<file path="config.mk">
export PLATFORM = asap7
export DESIGN_NAME = seq_divider_flat
export DESIGN_NICKNAME = d
export VERILOG_FILES = /design/src/rtl/seq_divider_if.sv /design/src/rtl/seq_divider.sv /design/src/flat_wrapper.sv
export SDC_FILE = /design/constraint.sdc
export NUM_CORES = 1
export LEC_CHECK = 0
export ABC_AREA = 1
export BUFFER_PORTS_ARGS = -buffer_cell BUFx2_ASAP7_75t_R
export CAP_MARGIN = 25
export CORE_MARGIN = 1
export CORE_UTILIZATION = 45
export CORNER = BC
export CTS_CLUSTER_SIZE = 20
export DETAILED_ROUTE_END_ITERATION = 6
export GPL_TIMING_DRIVEN = 0
export MAX_ROUTING_LAYER = M5
export PLACE_DENSITY_LB_ADDON = 0.3
export SLEW_MARGIN = 20
export SYNTH_ARGS = -nofsm -noshare
export SYNTH_HDL_FRONTEND = slang
export SYNTH_SLANG_ARGS = --single-unit
</file>
<file path="constraint.sdc">
# times in ps, capacitances in fF
create_clock -name clk -period 160 [get_ports clk]
set_input_delay 8 -clock clk [delete_from_list [all_inputs] [get_ports clk]]
set_output_delay 8 -clock clk [all_outputs]
set_load 2 [all_outputs]
</file>
<file path="src/rtl/seq_divider_if.sv">
// rtl/seq_divider_if.sv - start/busy/done handshake and operand/result bundle for seq_divider
`timescale 1ns/1ps
interface seq_divider_if #(
   parameter int DW = 8,
   parameter int VW = 4
);
   logic          start;
   logic [DW-1:0] dividend;
   logic [VW-1:0] divisor;
   logic          busy;
   logic          done;
   logic [DW-1:0] quotient;
   logic [VW-1:0] remainder;
   logic          div_by_zero;

   modport master (
      output start, dividend, divisor,
      input  busy, done, quotient, remainder, div_by_zero
   );

   modport slave (
      input  start, dividend, divisor,
      output busy, done, quotient, remainder, div_by_zero
   );
endinterface

</file>
<file path="src/rtl/seq_divider.sv">
// rtl/seq_divider.sv - multi-cycle restoring divider, one quotient bit per clock
`timescale 1ns/1ps
module seq_divider #(
   parameter int DW = 8,
   parameter int VW = 4
) (
   input  logic        clk,
   input  logic        rst_n,
   seq_divider_if.slave bus
);
   localparam int CW = (DW > 1) ? $clog2(DW) : 1;

   typedef enum logic [1:0] {
      S_IDLE,
      S_CALC,
      S_DONE
   } state_t;

   state_t         r_state;
   state_t         w_state_next;
   logic [CW-1:0]  r_count;
   logic [DW-1:0]  r_dvd;
   logic [VW-1:0]  r_dvs;
   logic [VW-1:0]  r_prem;
   logic [DW-1:0]  r_quo_w;
   logic [DW-1:0]  r_quotient;
   logic [VW-1:0]  r_remainder;
   logic           r_dbz;

   logic           w_accept;
   logic           w_zero;
   logic           w_last;
   logic [VW:0]    w_shift;
   logic           w_ge;
   logic [VW-1:0]  w_sub;
   logic [VW-1:0]  w_prem_next;
   logic [DW-1:0]  w_quo_next;

   assign w_accept = bus.start && (r_state != S_CALC);
   assign w_zero   = (bus.divisor == '0);
   assign w_last   = (r_count == '0);

   // The restored partial remainder is always below the divisor, so only the
   // shifted value needs the extra bit; the subtraction result fits in VW bits.
   assign w_shift     = {r_prem, r_dvd[DW-1]};
   assign w_ge        = (w_shift >= {1'b0, r_dvs});
   assign w_sub       = w_shift[VW-1:0] - r_dvs;
   assign w_prem_next = w_ge ? w_sub : w_shift[VW-1:0];
   assign w_quo_next  = {r_quo_w[DW-2:0], w_ge};

   always_ff @(posedge clk or negedge rst_n) begin
      if (!rst_n) begin
         r_state <= S_IDLE;
      end else begin
         r_state <= w_state_next;
      end
   end

   always_comb begin
      w_state_next = r_state;
      case (r_state)
         S_IDLE, S_DONE: begin
            if (w_accept) begin
               w_state_next = w_zero ? S_DONE : S_CALC;
            end else begin
               w_state_next = S_IDLE;
            end
         end
         S_CALC: begin
            if (w_last) begin
               w_state_next = S_DONE;
            end
         end
         default: w_state_next = S_IDLE;
      endcase
   end

   always_ff @(posedge clk or negedge rst_n) begin
      if (!rst_n) begin
         r_count     <= '0;
         r_dvd       <= '0;
         r_dvs       <= '0;
         r_prem      <= '0;
         r_quo_w     <= '0;
         r_quotient  <= '0;
         r_remainder <= '0;
         r_dbz       <= 1'b0;
      end else begin
         if (r_state == S_CALC) begin
            r_prem  <= w_prem_next;
            r_dvd   <= {r_dvd[DW-2:0], 1'b0};
            r_quo_w <= w_quo_next;
            r_count <= r_count - CW'(1);
            if (w_last) begin
               r_quotient  <= w_quo_next;
               r_remainder <= w_prem_next;
               r_dbz       <= 1'b0;
            end
         end else if (w_accept) begin
            if (w_zero) begin
               r_quotient  <= '1;
               r_remainder <= bus.dividend[VW-1:0];
               r_dbz       <= 1'b1;
            end else begin
               r_dvd   <= bus.dividend;
               r_dvs   <= bus.divisor;
               r_prem  <= '0;
               r_quo_w <= '0;
               r_count <= CW'(DW - 1);
            end
         end
      end
   end

   assign bus.busy        = (r_state == S_CALC);
   assign bus.done        = (r_state == S_DONE);
   assign bus.quotient    = r_quotient;
   assign bus.remainder   = r_remainder;
   assign bus.div_by_zero = r_dbz;
endmodule
</file>
<file path="src/flat_wrapper.sv">
// flat-port wrapper written by rule: the top's interface ports become plain ports
module seq_divider_flat 
#(
   parameter int DW = 8,
   parameter int VW = 4
)
  (clk, rst_n, bus_start, bus_dividend, bus_divisor, bus_busy, bus_done, bus_quotient, bus_remainder, bus_div_by_zero);
  seq_divider_if #(.DW(DW), .VW(VW)) bus_i ();
  input  logic clk;
  input  logic rst_n;
  input wire logic [$bits(bus_i.start)-1:0] bus_start;
  input wire logic [$bits(bus_i.dividend)-1:0] bus_dividend;
  input wire logic [$bits(bus_i.divisor)-1:0] bus_divisor;
  output wire logic [$bits(bus_i.busy)-1:0] bus_busy;
  output wire logic [$bits(bus_i.done)-1:0] bus_done;
  output wire logic [$bits(bus_i.quotient)-1:0] bus_quotient;
  output wire logic [$bits(bus_i.remainder)-1:0] bus_remainder;
  output wire logic [$bits(bus_i.div_by_zero)-1:0] bus_div_by_zero;
  assign bus_i.start = bus_start;
  assign bus_i.dividend = bus_dividend;
  assign bus_i.divisor = bus_divisor;
  assign bus_busy = bus_i.busy;
  assign bus_done = bus_i.done;
  assign bus_quotient = bus_i.quotient;
  assign bus_remainder = bus_i.remainder;
  assign bus_div_by_zero = bus_i.div_by_zero;
  seq_divider #(.DW(DW), .VW(VW)) u_core (.clk(clk), .rst_n(rst_n), .bus(bus_i));
endmodule
</file>
==> results of run 1 <==
-- critical path, cell delays in order (launching register included) --
cell and delay [ps]:
DFFASRHQNx1 51, INVx2 11, NOR2x2 11, INVx2 10, AND3x4 21, NOR2x2 14
BUFx6f 18, AO21x1 18, OAI21x1 6
-- cell usage in the layout, fill, tap and decap left out --
cell and count:
AO32x1 7, AO221x1 3, NAND2x2 3, INVx2 8, BUFx8 1, OAI21x1 25
AND3x1 9, INVx4 2, BUFx12f 1, OA21x2 2, AOI22x1 3, TIEHIx1 41
AND2x2 7, AND2x4 3, OAI22x1 2, INVx3 1, DFFASRHQNx1 41, INVx1 39
XNOR2x2 1, NOR2x1 18, AOI21x1 7, AO21x1 17, NOR2x2 4, BUFx2 60
FAx1 1, XOR2x2 3, AO22x2 1, BUFx6f 11, AND3x4 2, BUFx3 26
-- repair_timing --
item | CTS | global route
pin swaps | 13 | 1
hold buffers | 22 | 4
cloned | 2 | 0
hold endpoints to repair | 57 | 5
setup endpoints to repair | 37 | 36
setup buffers | 21 | 8
gates resized for setup | 25 | 3
-- worst max path at each step --
stage / startpoint / end / slack, ps / cells past startpoint
final: u_core.r_state[1] / u_core.bus.quotient[6] / -14 / 8
after global routing: u_core.r_state[1] / u_core.bus.quotient[5] / -19 / 8
after CTS: u_core.r_state[1] / u_core.bus.quotient[6] / -12 / 8
after detailed placement: u_core.r_state[1] / u_core.bus.quotient[4] / -25 / 8
after global placement: u_core.r_state[1] / u_core.bus.quotient[4] / -24 / 8
after floorplan: u_core.r_state[1] / u_core.bus.quotient[3] / -13 / 8
-- power by group --
group          switching (mW)  internal, mW  total (mW)  leakage [nW]
clock network           0.132        0.0784       0.211         0.484
logic                   0.709         0.683        1.39          17.4
registers               0.130         0.627       0.757          4.69
total                   0.971          1.39        2.36          22.6
-- through the flow --
stage / std cells / TNS (ps) / hold slack [ps] / area (sq um)
after detailed placement: 345 / -482 / 23.2 / 37.1
final: 409 / -247 / 0.883 / 43.4
after CTS: 398 / -215 / 0.486 / 42.4
after global routing: 409 / -415 / 0.875 / 43.4
after global placement: 345 / -444 / 23.0 / 37.1
after floorplan: 256 / -103 / -8.90 / 33.3
-- final cells by class --
| type | instances | share of cell area (%) |
|---|---|---|
| clock inverters | 2 | 0.369 |
| multi-input cells | 118 | 30.5 |
| repair buffers | 86 | 16.3 |
| inverters | 48 | 5.20 |
| tie cells | 41 | 4.13 |
| flip-flops and latches | 41 | 35.8 |
| plain buffers | 7 | 2.45 |
| well taps | 60 | 4.03 |
| clock buffers | 6 | 1.24 |
-- cell usage after synthesis (all sizes together) --
cell and instances:
OA21 2, NAND2 3, XOR2 3, AND3 11, AND2 10, AOI22 3
FA 1, INV 48, BUF 8, OAI21 25, DFFASRHQN 41, AO221 3
AOI21 7, AO21 17, AO32 7, XNOR2 1, TIEHI 1, AO22 1
NOR2 22, OAI22 2
-- flip-flops by register name, indices dropped and copies added, names as in the netlist --
name	count
u_core.bus.div_by_zero	1
u_core.bus.quotient	8
u_core.bus.remainder	4
u_core.r_count	3
u_core.r_dvd	8
u_core.r_dvs	4
u_core.r_prem	4
u_core.r_quo_w	7
u_core.r_state	2
-- metal layers --
layer	track usage (%)	vias to the layer above	part of all wire (%)
M1	-	915	-
M2	16.4	1271	39
M3	14.4	125	50
M4	2.05	22	7.8
M5	1.86	0	2.7
M6	-	0	0
M7	-	-	0
-- kinds of logic after synthesis --
family,count (synthesis)
other,1
adders and majority gates,1
DFF,41
and+or+nand+nor,46
xor gates and xnor gates,4
buffers and inverters,56
AOI/OAI and AO/OA,67
==> summary.md, run 1 <==
| Metric | Value |
|---|---|
| Synth top area cells | `DFFASRHQNx1 (49%), OAI21x1 (9.3%), INVx1 (6.0%), NOR2x1 (5.3%), AO21x1 (4.7%)` |
| Area growth, synth to finish | `37.9%` |
| Reg2Reg Depth | `8` |
| Routed wire length | `591 microns` |
| Initial core utilization | `46.8%` |
| Global Route Usage Sum | `9.28%` |
| Final period util | `109%` |
| Max-slew violation count | `0` |
| Highest clock rate | `5.75 GHz` |
| Startpoint types | `flip-flop` |
| Largest net degree at the start of global routing | `42` |
| # H-tree levels | `2` |
| RSZ-0062 raised after global routing | `true` |
| Synthesized area | `31.5 sq um` |
| Die H | `10.4 microns` |
| DRT Pass-1 Iters | `3` |
| Area of the multi-input gates | `13.2 sq um` |
| WP data arrival | `201 ps` |
| Total die area | `107 sq um` |
| Synth top area share | `49.4%` |
| Sequential cell area | `15.5 sq um` |
| Vias per cell | `5.70` |
| DRC violations left | `0` |
| Worst VDD drop | `10.1 mV` |
| Synthesized flop and latch total | `41` |
| Synth warnings | `1` |
| M2 Wirelength | `229 microns` |
| Clock transition at path regs | `29 ps` |
| Post-synthesis average cell area | `0.146 sq um` |
| Dpl hpwl | `409 microns` |
| CP required | `187 ps` |
| Wire length per cell | `1.44 microns` |
| Later-pin clock latency in the skew report | `40 ps` |
| Largest family of logic cells by synthesized area | `compound AO/OA/AOI/OAI gates` |
| Reg2reg start | `u_core.r_state[1]` |
| Register-to-Register Setup Slack | `-14 ps` |
| Cells after synthesis | `216` |
| Register area share after synthesis | `49.4%` |
| Tightest Pin Transition | `136 ps` |
| Ports | `30` |
| Max cap viols | `0` |
| Final setup fails | `34` |
| Post-synthesis compound-gate area fraction | `23.9%` |
| IO Port Bufs | `29` |
| Pre-CTS setup slack | `-24.9 ps` |
| Netlist cell types | `27` |
| Grt ovf | `0` |
| Adder-Cell Fraction of Synth Area | `0.648%` |
| Biggest area consumer among synthesized cells | `DFFASRHQNx1` |
| Cell Rows | `30` |
| Worst reg2reg endpoint | `u_core.bus.quotient[6]` |
| Clock skew | `3.57 ps` |
| Failing checks | `setup timing` |
| # nets final | `364` |
| Simple-Gate Fraction of Synth Area | `14.6%` |
| Fin crit period | `174 ps` |
| Tot Pwr | `2.36 mW` |
| Vias in the first global route | `2216` |
| Layout cell share with drive strength beyond 1 | `39.0%` |
| Min-Delay Path Class | `input pin to asynchronous set/reset pin` |
| WL M3 | `298 microns` |
| Slew Limit Headroom | `57.6%` |
| Crit Path Max Fanout | `6` |
| PwrDens | `54300 mW/mm^2` |
| Status | `finished with violations` |
| First-pass GRT wire length | `1000 microns` |
| TritonCTS clock tree | `built` |
| Area share of xor/xnor cells in the synthesized design | `2.04%` |
| Die width | `10.4 microns` |
| Vias | `2333` |
| Root Driver | `BUFx2` |
| CTS sink count | `41` |
| Final Hold Vio Count | `0` |
| M4 Wirelength | `46 microns` |
| Final GP Congestion | `0.530` |
| Worst Path Class, Setup | `flip-flop to flip-flop` |
| Num CTS Buffers | `5` |
| PnR worst setup slack | `-13.9 ps` |
| Pleak | `22.6 nW` |
| Post-layout util | `64.5%` |
| CP Capture Type | `flip-flop` |
| DR iter-0 viols | `34` |
| Final ANT Viol Nets | `0` |
| Max clock buf depth | `2` |
| Antenna cells | `0` |
| Core area | `67.4 sq um` |
| Fill cells | `371` |
Power figures use the tool's default switching activity.
==> run 2, diff against run 1 <==
ABC_AREA = default   (was 1)
ABC_CLOCK_PERIOD_IN_PS = 160   (was default)
==> run 2 against run 1 <==
  * The flow still finishes with violations (setup timing)
  * Clock power shrank 8%
  * Final area shrank 1.6%
  * Core utilization shrank 1.0 points
  * Sequential cell count is the same
  * Global-route usage shrank 0.12 points
  * Routed wire length grew 2.7%
  * Synthesized cell count shrank 6.0%
  * Fmax shrank 8.0%
  * Via count grew 1.3%
  * Synthesized area grew 0.37%
  * Critical path depth is the same
==> summary.md, run 2 <==
| Metric | Value |
|---|---|
| Status | `finished with violations` |
| Failing checks | `setup timing` |
| Worst Path Class, Setup | `flip-flop to flip-flop` |
| Final GP Congestion | `0.538` |
| Cells after synthesis | `203` |
| Antenna cells | `0` |
| CP required | `186 ps` |
| IO Port Bufs | `28` |
| Global Route Usage Sum | `9.16%` |
| WP data arrival | `215 ps` |
| Most common cell after layout, fill and taps aside | `BUFx2` |
| Clock transition at path regs | `30 ps` |
| Wire length per cell | `1.57 microns` |
| Startpoint types | `flip-flop` |
| Synthesized area | `31.6 sq um` |
| Synth top area share | `49.2%` |
| Die H | `10.4 microns` |
| Highest clock rate | `5.29 GHz` |
| Sequential power share | `34.3%` |
| CP Capture Type | `flip-flop` |
| Final setup fails | `18` |
| Setup tns final | `-249 ps` |
| DRT Pass-1 Iters | `2` |
| Largest net degree at the start of global routing | `42` |
| Slew Limit Headroom | `55.0%` |
| Vias | `2363` |
| PwrDens | `55200 mW/mm^2` |
| Routed wire length | `607 microns` |
| Root Driver | `BUFx2` |
| Area growth, synth to finish | `35.2%` |
| Max cap viols | `0` |
| Psw | `0.934 mW` |
| Ports | `30` |
| M3 GRT Util | `14.2%` |
| DRC violations left | `0` |
| Register area share after synthesis | `49.2%` |
| Max-slew violation count | `0` |
| Die width | `10.4 microns` |
| Clk pwr share | `8.3%` |
| Crit Path Max Fanout | `2` |
| Layout cell share with drive strength beyond 1 | `41.6%` |
| Switching share of total power | `39.6%` |
| Synth warnings | `1` |
| Later-pin clock latency in the skew report | `41 ps` |
| RSZ-0062 raised after global routing | `true` |
| Fin crit period | `189 ps` |
| Dpl hpwl | `415 microns` |
| Comb power frac | `57.4%` |
| M2 Resource Use GR | `16.4%` |
| Count leader, synth | `DFFASRHQNx1` |
| Grt ovf | `0` |
| Vias in the first global route | `2126` |
| GR Util M4 | `1.97%` |
| Final period util | `118%` |
| Pleak | `22.5 nW` |
| Num CTS Buffers | `5` |
| PnR worst setup slack | `-28.9 ps` |
| Synth top area cells | `DFFASRHQNx1 (49%), AOI21x1 (6.3%), OAI21x1 (4.1%), INVx1 (3.7%), AND3x1 (3.6%)` |
| Biggest area consumer among synthesized cells | `DFFASRHQNx1` |
| Fin Hold WS | `2.92 ps` |
| Vias per cell | `6.11` |
| Pint | `1.42 mW` |
| Min-Delay Path Class | `input pin to flip-flop` |
| Initial core utilization | `46.9%` |
| Final Hold Vio Count | `0` |
| Total die area | `108 sq um` |
| Top_reg_cell synth | `DFFASRHQNx1` |
| First-pass GRT wire length | `992 microns` |
| Max clock buf depth | `2` |
| Tightest Pin Transition | `144 ps` |
| CTS sink count | `41` |
| Gr busiest metal | `M2` |
| Most frequent cells in the layout | `BUFx2 (54), DFFASRHQNx1 (41), TIEHIx1 (41)` |
| Clock skew | `4.82 ps` |
| Fraction of registers with async set or reset after synthesis | `100%` |
| Final ANT Viol Nets | `0` |
| Netlist cell types | `37` |
| Most frequent cells after synthesis | `DFFASRHQNx1 (41), INVx1 (27), AOI21x1 (17)` |
| Worst VDD drop | `10.2 mV` |
| Synthesized flop and latch total | `41` |
| Cell Rows | `30` |
| Post-synthesis average cell area | `0.156 sq um` |
| TritonCTS clock tree | `built` |
| # nets final | `342` |
| # H-tree levels | `2` |
| DR iter-0 viols | `14` |
| Core area | `67.4 sq um` |
-- run 2: cell types whose count changed after synthesis, sizes merged, moves of 4 or more --
cell   change
NOR2      -20
AND2       -4
AO21       -6
OAI21     -14
NAND2     +12
INV       -17
AOI21     +10
OR3        +8
AO32       -5
OA211      +9
-- run 2: through the flow --
| step | instance area [sq um] | total power [mW] | std cells | util (%) | setup slack, ps |
|---|---|---|---|---|---|
| after global routing | 42.7 | 2.44 | 387 | 63.5 | -34.0 |
| after CTS | 41.6 | 2.28 | 381 | 61.8 | -32.1 |
| after floorplan | 33.4 | 1.74 | 243 | - | -21.2 |
| after detailed placement | 37.2 | 1.92 | 331 | 55.2 | -32.2 |
| after global placement | 37.2 | 1.91 | 331 | 55.2 | -30.5 |
| final | 42.7 | 2.36 | 387 | 63.5 | -28.9 |
-- run 2: metal layers --
layer	share of wire (%)	wire, microns
M2	39	236
M3	51	309
M4	8.1	49
M5	2.1	13
M6	0	0
M7	0	0
-- run 2: final timing paths --
path | startpoint | endpoint | slack [ps] | cells after the start
max | u_core.r_dvs[0] | u_core.bus.remainder[2] | -29 | 8
min | bus_dividend[0] | u_core.bus.remainder[0] | 3 | 4
max reg2reg | u_core.r_dvs[0] | u_core.bus.remainder[2] | -29 | 8
min reg2reg | u_core.r_dvd[3] | u_core.r_dvd[4] | 37 | 1
max in group asynchronous | rst_n | u_core.bus.remainder[3] | 116 | 3
min in group asynchronous | rst_n | u_core.r_dvd[5] | 5 | 3
-- run 2: power groups by stage --
stage	registers [mW]	logic (mW)	clock network, mW
2_1_floorplan	0.814	0.928	0
3_3_place_gp	0.834	1.07	0
3_5_place_dp	0.836	1.09	0
4_1_cts	0.812	1.28	0.197
5_1_grt	0.824	1.41	0.206
6_report	0.810	1.35	0.195
-- run 2: cell families after synthesis --
logic type / share of synthesized area, %
AOI/OAI and AO/OA: 24.1
xor gates and xnor gates: 1.57
other: 0.138
and+or+nand+nor: 15.7
adders and majority gates: 0.646
DFF: 49.2
buffers and inverters: 8.67
-- run 2: repair_timing --
item                                    CTS  global route
hold buffers                             22             1
hold endpoints to repair                 58             7
setup buffers                            18             4
gates resized for setup                  16            17
pin swaps                                13            15
cloned                                    2             1
endpoints found under the setup margin   31            32
-- run 2: area by class of cell --
cell class,count,area (sq um)
Timing Repair Buffer,76,6.39
Tap cell,60,1.75
Sequential cell,41,15.5
Tie cell,41,1.79
Clock buffer,5,0.365
Buffer,10,1.69
Clock inverter,3,0.248
Multi-Input combinational cell,120,13.5
Fill cell,376,24.6
Inverter,31,1.50
-- run 2: worst max-delay path: stages, from the launching register on --
cell,delay (ps)
DFFASRHQNx1,50
INVx2,12
NAND2x2,7
FAx1,18
XNOR2x2,28
XNOR2x2,20
AND2x2,15
AOI21x1,11
AOI22x1,12
